<file path="src/rtl/div_unit_seq.sv">
// Sequential signed divider for the HI/LO path: restoring shift-subtract, one
// quotient bit per clock, sign fix-up in a final cycle. lo=quotient, hi=remainder.
module div_unit_seq #(
  parameter int WIDTH = 32
) (
  input  logic             clk,
  input  logic             reset,
  input  logic             div_control,
  input  logic [WIDTH-1:0] a,
  input  logic [WIDTH-1:0] b,
  output logic [WIDTH-1:0] hi,
  output logic [WIDTH-1:0] lo,
  output logic             busy,
  output logic             done,
  output logic             div_zero
);

  localparam int CW = (WIDTH > 1) ? $clog2(WIDTH) : 1;

  typedef enum logic [1:0] {IDLE, RUN, FIX, DONE} state_t;

  state_t           state, state_nxt;
  logic [WIDTH-1:0] q;
  logic [WIDTH-1:0] babs;
  logic [WIDTH:0]   rem;
  logic [CW-1:0]    cnt;
  logic             sign_q;
  logic             sign_r;

  logic             start;
  logic             zero_div;
  logic [WIDTH:0]   rem_shift;
  logic [WIDTH:0]   rem_diff;
  logic             fits;

  function automatic logic [WIDTH-1:0] abs_val(input logic [WIDTH-1:0] x);
    return x[WIDTH-1] ? (~x + 1'b1) : x;
  endfunction

  function automatic logic [WIDTH-1:0] cond_neg(input logic [WIDTH-1:0] x,
                                                input logic neg);
    return neg ? (~x + 1'b1) : x;
  endfunction

  assign start     = ((state == IDLE) || (state == DONE)) && div_control;
  assign zero_div  = (b == '0);
  assign rem_shift = {rem[WIDTH-1:0], q[WIDTH-1]};
  assign rem_diff  = rem_shift - {1'b0, babs};
  assign fits      = (rem_shift >= {1'b0, babs});

  assign busy = (state == RUN) || (state == FIX);
  assign done = (state == DONE);

  always_comb begin
    state_nxt = state;
    unique case (state)
      IDLE, DONE: state_nxt = (start && !zero_div) ? RUN : IDLE;
      RUN:        state_nxt = (cnt == '0) ? FIX : RUN;
      FIX:        state_nxt = DONE;
      default:    state_nxt = IDLE;
    endcase
  end

  always_ff @(posedge clk) begin
    if (reset) begin
      state    <= IDLE;
      q        <= '0;
      babs     <= '0;
      rem      <= '0;
      cnt      <= '0;
      sign_q   <= 1'b0;
      sign_r   <= 1'b0;
      hi       <= '0;
      lo       <= '0;
      div_zero <= 1'b0;
    end else begin
      state    <= state_nxt;
      div_zero <= start && zero_div;
      case (state)
        IDLE, DONE: begin
          if (start && !zero_div) begin
            sign_q <= a[WIDTH-1] ^ b[WIDTH-1];
            sign_r <= a[WIDTH-1];
            q      <= abs_val(a);
            babs   <= abs_val(b);
            rem    <= '0;
            cnt    <= CW'(WIDTH - 1);
          end
        end
        // One quotient bit per cycle; the compare is WIDTH+1 bits wide so
        // a divisor of 0x80000000 still compares correctly.
        RUN: begin
          if (fits) begin
            rem <= rem_diff;
            q   <= {q[WIDTH-2:0], 1'b1};
          end else begin
            rem <= rem_shift;
            q   <= {q[WIDTH-2:0], 1'b0};
          end
          if (cnt != '0) cnt <= cnt - 1'b1;
        end
        FIX: begin
          lo <= cond_neg(q, sign_q);
          hi <= cond_neg(rem[WIDTH-1:0], sign_r);
        end
        default: ;
      endcase
    end
  end

endmodule

</file>
<file path="config.mk">
export PLATFORM = asap7
export DESIGN_NAME = div_unit_seq
export DESIGN_NICKNAME = d
export VERILOG_FILES = /design/src/rtl/div_unit_seq.sv
export SDC_FILE = /design/constraint.sdc
export NUM_CORES = 1
export LEC_CHECK = 0
export ABC_CLOCK_PERIOD_IN_PS = 485
export BUFFER_PORTS_ARGS = -buffer_cell BUFx2_ASAP7_75t_R
export CAP_MARGIN = 15
export CORE_UTILIZATION = 60
export CORNER = TC
export DETAILED_ROUTE_END_ITERATION = 8
export GPL_TIMING_DRIVEN = 1
export PLACE_DENSITY = 0.82
export SLEW_MARGIN = 20
export SYNTH_ARGS = -nofsm -noshare
export SYNTH_HDL_FRONTEND = slang
export SYNTH_SLANG_ARGS = --single-unit
</file>
<file path="constraint.sdc">
# times in ps, capacitances in fF
create_clock -name clk -period 485 [get_ports clk]
set_clock_uncertainty 5 [all_clocks]
set_input_delay 0 -clock clk [delete_from_list [all_inputs] [get_ports clk]]
set_output_delay 0 -clock clk [all_outputs]
set_load 2 [all_outputs]
</file>
# After elaboration in Yosys (flattened, before gate mapping)
# Cells that the tools add are included.
# totals
reg_bits	170
latch_bits	0
mem_bits_rw	0
rom_bits	0
input_bits	67
output_inout_bits	67
elab_cells	58
memories	0
# classes
add_sub_neg	6
n_mul	0
div_mod_pow	0
magnitude_cmp	1
n_eq_ne	5
shift	0
mux	16
bitwise_logic	5
n_reduce_logical	15
# op_table
cell	n
2-to-1 mux 32 bit	7
adder 32 x 1 -> 32 bit (second input constant)	4
NOT 32 bit	4
one-hot mux 32 bit (2 select lines)	2
greater-or-equal comparator 33 x 32 -> 1 bit	1
zero test 32 bit	1
subtractor 32 bit	1
2-to-1 mux 5 bit	2
one-hot mux 5 bit (2 select lines)	1
one-hot mux 2 bit (3 select lines)	1
zero test 5 bit	1
nonzero test 5 bit	1
subtractor 5 x 1 -> 5 bit (second input constant)	1
equality test 2 bit (second input constant)	2
AND reduction 2 bit	2
logical AND 1 bit	3
AND reduction 3 bit	1
equality test 2 x 1 -> 1 bit (second input constant)	1
zero test 2 bit	1
logical OR 1 bit	2
2-to-1 mux 1 bit	2
2-to-1 mux 2 bit	1
inequality test 2 x 1 -> 1 bit (second input constant)	1
inequality test 2 bit (second input constant)	1
4 further kinds	4

# Logic depth before layout (Yosys ltp)
# Gate-level depths: netlist of run 1.
# depth
depth_word	6
mapped_depth	13

# Worst setup path before layout of run 1
# Ideal clock, no wire load.
# synth_timing
path_kind	register -> register
startpoint	register rem[0]
endpoint	register rem[28]
t_arrival_ps	431.0
t_required_ps	473.6
path_slack_ps	42.7
path_stages_with_launch	14
path_buffers	1
period_less_slack_ps	442.3
path_cell_list	DFFHQNx1 -> BUFx2 -> INVx1 -> FAx1 -> INVx1 -> MAJx2 -> OA211x2 -> OA21x2 -> OR3x1 -> AO221x1 -> XOR2x2 -> AND3x1 -> XNOR2x2 -> AO32x1
# synth_via
elab_chain_len	3
# synth_rtl
element	line_no	text
start, declared	25	logic [WIDTH:0] rem;
start signal, assigned	94	rem <= rem_diff;
start signal, assigned	97	rem <= rem_shift;
subtractor 32 bit or greater-or-equal comparator 33 x 32 -> 1 bit (tied branches)	48, 49	
2-to-1 mux 32 bit (*)	93	if (fits) begin
one-hot mux 32 bit (2 select lines) (*)	79	case (state)
# Every way passes the cells marked *; elsewhere a longest branch is shown, timed or not.
# A chain may end at the register's enable or synchronous reset.

# Worst setup path after layout of run 1
# layout_timing
startpoint	register babs[0]
endpoint	register rem[28]
# layout_via
elab_chain_len	3
# layout_rtl
element	line_no	text
start, declared	24	logic [WIDTH-1:0] babs;
start signal, assigned	85	babs <= abs_val(b);
subtractor 32 bit or greater-or-equal comparator 33 x 32 -> 1 bit (tied branches)	48, 49	
2-to-1 mux 32 bit (*)	93	
one-hot mux 32 bit (2 select lines) (*)	79	
# Marked as above.

==> flow_summary.ini, run 1 <==
[status]
status = complete, no violations

[floorplan]
initial_core_util = 0.611
coreArea_um2 = 301
die_y_um = 19.5
dieArea_um2 = 381
die_w_um = 19.5
row_count = 64
io_pins = 134

[placed_design]
gp_congestion = 0.639
io_buffers = 133
dp_hpwl_um = 3010
dpl_cell_area_um2 = 195

[timing]
setup_viol = 0
slew_viol_final = 0
fmax_ghz = 2.15
tightest_slew_ps = 189
period_minus_slack_ps = 465
maxSlewHeadroom = 0.408
fin_crit_sh = 0.958
whs_ps = 2.71
setup_tns_ps = 0
hold_viol = 0
rsz0062_at_grt = false

[detailed_routing]
route.detailed.drc = 0
wl_per_cell_um = 2.22
vias_per_cell = 7.81
first_pass_iters = 4
vias = 15000
drtIter0Drc = 371
ant_nets = 0
postRouteWirelength_um = 4250

[cells_and_area]
nNetsFinal = 1841
area_delta_synth_final_pct = 16.6
final_common_cell = BUFx2
drive_above_1_share = 0.522
final_cell_mix = BUFx2 (317), DFFHQNx1 (170), AO21x1 (154)
design_area_um2 = 215
antenna_cells = 0

[setup_path]
crit_arrival_ps = 539
required_ps = 559
cp-start-kind = register
critPathMaxFanout = 3
critPathKind = register to register
crit_path_end_kind = register

[global_routing]
track_usage = 0.133
grt.overflow.total = 0
grt_pass1_vias = 13300
grt_start_max_net_pins = 70
grt_pass1_wl_um = 6610

[logic_synthesis]
syn_nets = 1556
synth.distinct_cells = 36
seq_area_frac_synth = 0.269
synthArstFlopShare = 0
synth_cells = 1488
avgSynthCellArea_um2 = 0.124
dominantRegCellSynth = DFFHQNx1
synth_area_um2 = 184
yosys_register_bits = 170
ys_warn_count = 1

[power_and_ir_drop]
internal-power_w = 0.00144
seq_power_share = 0.247
power.density_nw_per_um2 = 10800
switching_share = 0.377
pwr-share-comb = 0.600
peakVddDrop_mv = 4.44
p_total_w = 0.00231
power_switching_w = 0.000872
clockPowerShare = 0.153
static-leakage-power_nw = 213

[clock_network]
htree_levels = 4
cts_tree = built
clockBufferDepth = 2
postCtsSetupRepairBufs = 0
cts_made_buffers = 17
clock_latency_ps = 89
root_buffer = BUFx4
clkTransAtPathRegs_ps = 21
cts.sinks = 170

[worst_hold_path]
hold_path.class = input pin to register

[job]
cap_violations = 0
power groups by stage:
stage | combinational [W] | sequential (W) | clock, W
final | 0.00139 | 0.000570 | 0.000354
after global routing | 0.00143 | 0.000573 | 0.000366
after CTS | 0.00137 | 0.000569 | 0.000353
after detailed placement | 0.00134 | 0.000585 | 0
after global placement | 0.00133 | 0.000584 | 0
after floorplan | 0.00119 | 0.000569 | 0
worst max-delay path, stage by stage (launching register included):
cell and delay (ps):
DFFHQNx1 61, INVx1 23, NAND2x1 17, FAx1 33, INVx1 18, MAJx2 32
OA211x2 37, OA21x2 26, OR3x1 37, AO221x1 37, XOR2x2 35, AND3x1 26
XNOR2x2 35, AO32x1 32
registers in the layout (all words and copies together) (netlist names):
name and cells:
babs 32, cnt 5, div_zero 1, hi 32, lo 32, q 32, rem 32, sign_q 1
sign_r 1, state 2
cells by family after synthesis:
| family | after synthesis | synth area share |
|---|---|---|
| flops | 170 | 0.269 |
| buf+inv | 233 | 0.0714 |
| simple gates | 406 | 0.199 |
| fa+ha+maj | 13 | 0.00966 |
| compound gates | 477 | 0.286 |
| xor+xnor | 189 | 0.165 |
synth_stat cells, types with 50 or more instances:
cell type	n	area share
OA21x2	78	0.043
AND2x2	91	0.043
XNOR2x2	149	0.13
OA211x2	107	0.068
DFFHQNx1	170	0.27
AND3x1	68	0.032
OR3x1	50	0.024
NAND2x1	76	0.036
BUFx2	100	0.040
INVx1	132	0.031
AO21x1	154	0.073
final cells by class:
type / instances / area [µm²]
clock buffers: 18 / 3.44
clock inverters: 14 / 3.00
fillers: 1512 / 86.8
inverters: 132 / 5.79
multi-input cells: 1085 / 121
flip-flops and latches: 170 / 49.6
well taps: 128 / 3.73
repair buffers: 367 / 27.7
per-stage QoR:
step	worst slack [ps]	util	std cells
5_1_grt	9.83	0.712	1914
3_3_place_gp	27.7	0.647	1699
4_1_cts	25.6	0.711	1911
6_report	20.2	0.712	1914
2_1_floorplan	42.7	-	1488
3_5_place_dp	23.0	0.647	1699
path summary, 6_finish.rpt:
kind,start,end,slack (ps),cells after the start
setup / recovery,babs[0]$_SDFFE_PP0P_,rem[28]$_SDFFE_PP0P_,20,13
hold / removal,b[3],babs[3]$_SDFFE_PP0P_,3,6
setup reg to reg,babs[0]$_SDFFE_PP0P_,rem[28]$_SDFFE_PP0P_,20,13
hold reg to reg,cnt[1]$_SDFFE_PP0P_,cnt[1]$_SDFFE_PP0P_,61,2
metal layers:
metal  track usage  vias to the layer above  wire, µm
M2           0.322                     8044      1580
M3           0.267                     1026      2050
M1               -                     5778         -
M6               0                        0         0
M4          0.0294                      109       528
M5          0.0264                        0        95
M7               0                        -         0
repair_timing:
| item | CTS | global route |
|---|---|---|
| endpoints found under the setup margin | 0 | 0 |
| endpoints found under the hold margin | 102 | 3 |
| hold buffers | 180 | 3 |
| resized for setup | 0 | 0 |
(Power assumes the default switching activity.)
==> run 2: changes to the inputs <==
- BUFFER_PORTS_ARGS: -buffer_cell BUFx2_ASAP7_75t_R -> default
- DONT_BUFFER_PORTS: default -> 1
- PLACE_DENSITY: 0.82 -> 0.78
==> flow_summary.ini, run 2 (same netlist as run 1, synthesis figures left out) <==
[setup_path]
crit_arrival_ps = 538
critPathMaxFanout = 6
crit_path_end_kind = register
critPathKind = register to register
required_ps = 559
cp-start-kind = register

[power_and_ir_drop]
power_switching_w = 0.000861
static-leakage-power_nw = 207
clockPowerShare = 0.170
seq_power_share = 0.242
power.density_nw_per_um2 = 11300
internal-power_w = 0.00150
pwr-share-comb = 0.588
switching_share = 0.364
peakVddDrop_mv = 4.44

[timing]
slew_viol_final = 0
tightest_slew_ps = 227
period_minus_slack_ps = 464
rsz0062_at_grt = false
fin_crit_sh = 0.958
fin_ws_ps = 20.5
fmax_ghz = 2.15
setup_viol = 0
maxSlewHeadroom = 0.289
setup_tns_ps = 0
hold_viol = 0

[cells_and_area]
fill_cells = 1419
antenna_cells = 0
nNetsFinal = 1776
area_delta_synth_final_pct = 13.8
final_common_cell = BUFx2
final_cell_mix = BUFx2 (257), DFFHQNx1 (169), AO21x1 (154)
drive_above_1_share = 0.504

[global_routing]
grt_pass1_vias = 12900
grt.overflow.total = 0
track_usage = 0.134
grt-busiest-layer = M2
grt_start_max_net_pins = 94
grt_pass1_wl_um = 6630
grt_use_m3 = 0.260
m4_usage = 0.0391
globalRoutem2Util = 0.325

[clock_network]
htree_levels = 4
clockBufferDepth = 2
cts_made_buffers = 17
clock_latency_ps = 88
postCtsHoldBufs = 251
root_buffer = BUFx4
ctsResizeCount = 0
clkTransAtPathRegs_ps = 20
postCtsSetupRepairBufs = 0
cts_tree = built
cts.sinks = 170

[floorplan]
coreArea_um2 = 301
die_w_um = 19.5
row_count = 64
initial_core_util = 0.611
dieArea_um2 = 381
io_pins = 134
die_y_um = 19.5

[detailed_routing]
vias_per_cell = 7.95
wl_per_cell_um = 2.34
drtIter0Drc = 331
vias = 14700
ant_nets = 0
first_pass_iters = 4
route.detailed.drc = 0
postRouteWirelength_um = 4330

[status]
status = complete, no violations

[placed_design]
dp_hpwl_um = 2960
gp_congestion = 0.637
post-place-ws_ps = 30.3
io_buffers = 0

[job]
cap_violations = 0

[worst_hold_path]
hold_path.class = input pin to register
run 2: cell count changes in the layout (fill, tap and decap cells not counted), sizes merged:
cell	before	now
CKINVDC	7	1
INV	139	138
BUF	385	327
run 2: metrics by stage:
| stage | instance area [µm²] | total power (W) | utilization | std cells | hold slack (ps) |
|---|---|---|---|---|---|
| floorplan | 184 | 0.00176 | - | 1488 | 13.2 |
| detailed placement | 185 | 0.00188 | 0.613 | 1561 | -4.78 |
| CTS | 209 | 0.00235 | 0.694 | 1844 | 0.0927 |
| global placement | 185 | 0.00187 | 0.613 | 1561 | -3.37 |
| global route | 209 | 0.00243 | 0.695 | 1849 | 0.466 |
| finish | 209 | 0.00236 | 0.695 | 1849 | 3.13 |
run 2: worst paths after layout:
check                            from  slack, ps                    to  depth (start not counted)
setup / recovery  rem[0]$_SDFFE_PP0P_         21  rem[28]$_SDFFE_PP0P_                         12
setup reg to reg  rem[0]$_SDFFE_PP0P_         21  rem[28]$_SDFFE_PP0P_                         12
hold reg to reg   cnt[1]$_SDFFE_PP0P_         62   cnt[1]$_SDFFE_PP0P_                          2
hold / removal                  a[26]          3    q[26]$_SDFFE_PP0P_                          6
run 2: power groups by stage:
stage          logic, W  clock network, W  registers (W)
3_3_place_gp    0.00129                 0       0.000584
6_report        0.00139          0.000402       0.000571
2_1_floorplan   0.00119                 0       0.000569
5_1_grt         0.00144          0.000415       0.000574
3_5_place_dp    0.00130                 0       0.000585
4_1_cts         0.00137          0.000403       0.000570
run 2: layout make-up:
class	instances	area [µm²]	area share
multi-input combinational	1085	121	0.580
sequential	170	49.6	0.237
timing repair buffer	302	22.8	0.109
inverter	132	5.80	0.0277
clock buffer	25	5.16	0.0246
tap	128	3.73	0.0178
clock inverter	7	0.962	0.00459
run 2: per-layer routing:
metal / vias to the layer above / share of wire / wire (µm)
M1: 5648 / - / -
M2: 7819 / 0.37 / 1600
M3: 1108 / 0.46 / 2010
M4: 129 / 0.14 / 601
M5: 0 / 0.028 / 121
M6: 0 / 0 / 0
M7: - / 0 / 0
run 2: worst max-delay path, cell delays in order (launching register included):
cell and delay (ps):
DFFHQNx1 65, INVx1 34, FAx1 42, INVx1 18, MAJx2 32, OA211x2 37
OA21x2 26, OR3x1 37, AO221x1 34, XOR2x2 34, AND3x1 26, XNOR2x2 35
AO32x1 31
==> run 3: changes to the inputs <==
- PLACE_DENSITY: 0.78 -> default
- PLACE_DENSITY_LB_ADDON: default -> 0.3
==> flow_summary.ini, run 3 (same netlist as run 1, synthesis figures left out) <==
[timing]
slew_viol_final = 0
setup_tns_ps = 0
period_minus_slack_ps = 460
hold_viol = 0
rsz0062_at_grt = false
tightest_slew_ps = 203
setup_viol = 0
maxSlewHeadroom = 0.367
fin_crit_sh = 0.948
fmax_ghz = 2.18

[setup_path]
timing.rr.end = rem[28]$_SDFFE_PP0P_
r2r-start = babs[0]$_SDFFE_PP0P_
critPathMaxFanout = 3
required_ps = 561
crit_path_end_kind = register
crit_arrival_ps = 535
cp-start-kind = register
critPathKind = register to register
reg2regPathDepth = 13
r2r_setup_slack_ps = 25

[worst_hold_path]
min_to = babs[1]$_SDFFE_PP0P_
min_from = b[1]
min_path_cells = 5
hold_path.class = input pin to register

[global_routing]
grt.overflow.total = 0
grt_pass1_wl_um = 6660
track_usage = 0.134
grt_pass1_vias = 12900
grt_start_max_net_pins = 72

[detailed_routing]
vias_per_cell = 8.08
route.detailed.drc = 0
wl_per_cell_um = 2.33
ant_nets = 0
first_pass_iters = 4
drtIter0Drc = 356
dr_wl_m4_um = 595
m3_length_um = 2000
postRouteWirelength_um = 4290
wl_m2_um = 1590
highest_layer = M5
vias = 14900

[floorplan]
io_pins = 134
die_y_um = 19.5
initial_core_util = 0.611
row_count = 64
die_w_um = 19.5
dieArea_um2 = 381
coreArea_um2 = 301

[clock_network]
clockBufferDepth = 2
clock_latency_ps = 89
cts_made_buffers = 17
cts_tree = built
clkTransAtPathRegs_ps = 22
root_buffer = BUFx4
htree_levels = 4
cts.sinks = 170

[placed_design]
io_buffers = 0
gp_congestion = 0.623
dp_hpwl_um = 2930

[power_and_ir_drop]
peakVddDrop_mv = 4.23
power.density_nw_per_um2 = 11300
p_total_w = 0.00236
static-leakage-power_nw = 206

[cells_and_area]
nNetsFinal = 1768
final_common_cell = BUFx2
fill_cells = 1477
drive_above_1_share = 0.501
final_cell_mix = BUFx2 (250), DFFHQNx1 (170), AO21x1 (154)
multiInputGateArea_um2 = 121
area_delta_synth_final_pct = 13.7
final-seq-area_um2 = 49.6
antenna_cells = 0

[job]
cap_violations = 0

[status]
status = complete, no violations
==> run 3: cell types whose count changed in the layout (fill, tap and decap cells not counted), sizes merged <==
cell / before / now
INV: 138 / 139
CKINVDC: 1 / 4
BUF: 327 / 315
==> run 3: repair_timing <==
| item | CTS | global route |
|---|---|---|
| setup buffers | 0 | 0 |
| hold buffers | 248 | 2 |
| hold endpoints to repair | 112 | 2 |
| gates resized for setup | 0 | 0 |
==> run 3: per-layer routing <==
layer	global-route usage	vias to the layer above
M7	0	-
M5	0.0277	0
M1	-	5631
M2	0.326	7928
M6	0	0
M3	0.257	1201
M4	0.0417	119
==> run 3: worst max-delay path by stage <==
stage                               from                    to  slack, ps  depth (start not counted)
floorplan            rem[0]$_SDFFE_PP0P_  rem[28]$_SDFFE_PP0P_         43                         13
global placement    babs[0]$_SDFFE_PP0P_  rem[28]$_SDFFE_PP0P_         42                         13
CTS                 babs[0]$_SDFFE_PP0P_  rem[28]$_SDFFE_PP0P_         30                         13
finish              babs[0]$_SDFFE_PP0P_  rem[28]$_SDFFE_PP0P_         25                         13
detailed placement  babs[0]$_SDFFE_PP0P_  rem[28]$_SDFFE_PP0P_         36                         13
global route        babs[0]$_SDFFE_PP0P_  rem[28]$_SDFFE_PP0P_         13                         13
==> run 3: per-stage QoR <==
step	instances	worst slack, ps	utilization	cell area [µm²]	hold slack, ps
after floorplan	1488	42.7	-	184	13.2
after global placement	1559	42.3	0.613	185	-2.58
after detailed placement	1559	35.9	0.613	185	-2.28
after CTS	1839	29.7	0.694	209	0.260
after global routing	1841	12.6	0.695	209	0.108
final	1841	25.4	0.695	209	2.27
==> run 3: worst max-delay path, cell delays in order (launching register included) <==
cell,delay (ps)
DFFHQNx1,62
INVx1,24
NAND2x1,18
FAx1,33
INVx1,17
MAJx2,31
OA211x2,37
OA21x2,26
OR3x1,38
AO221x1,35
XOR2x2,34
AND3x1,26
XNOR2x2,35
AO32x1,31
==> run 3: power breakdown <==
group	internal, W	switching (W)	total (W)
Sequential	0.000507	0.0000656	0.000572
Combinational	0.000772	0.000625	0.00140
Clock	0.000212	0.000181	0.000393
Total	0.00149	0.000872	0.00236
==> run 3: cell type report <==
cell class	count	area share
inverter	132	0.0277
tap	128	0.0178
clock inverter	11	0.00947
clock buffer	21	0.0218
timing repair buffer	294	0.107
sequential	170	0.237
multi-input combinational	1085	0.580
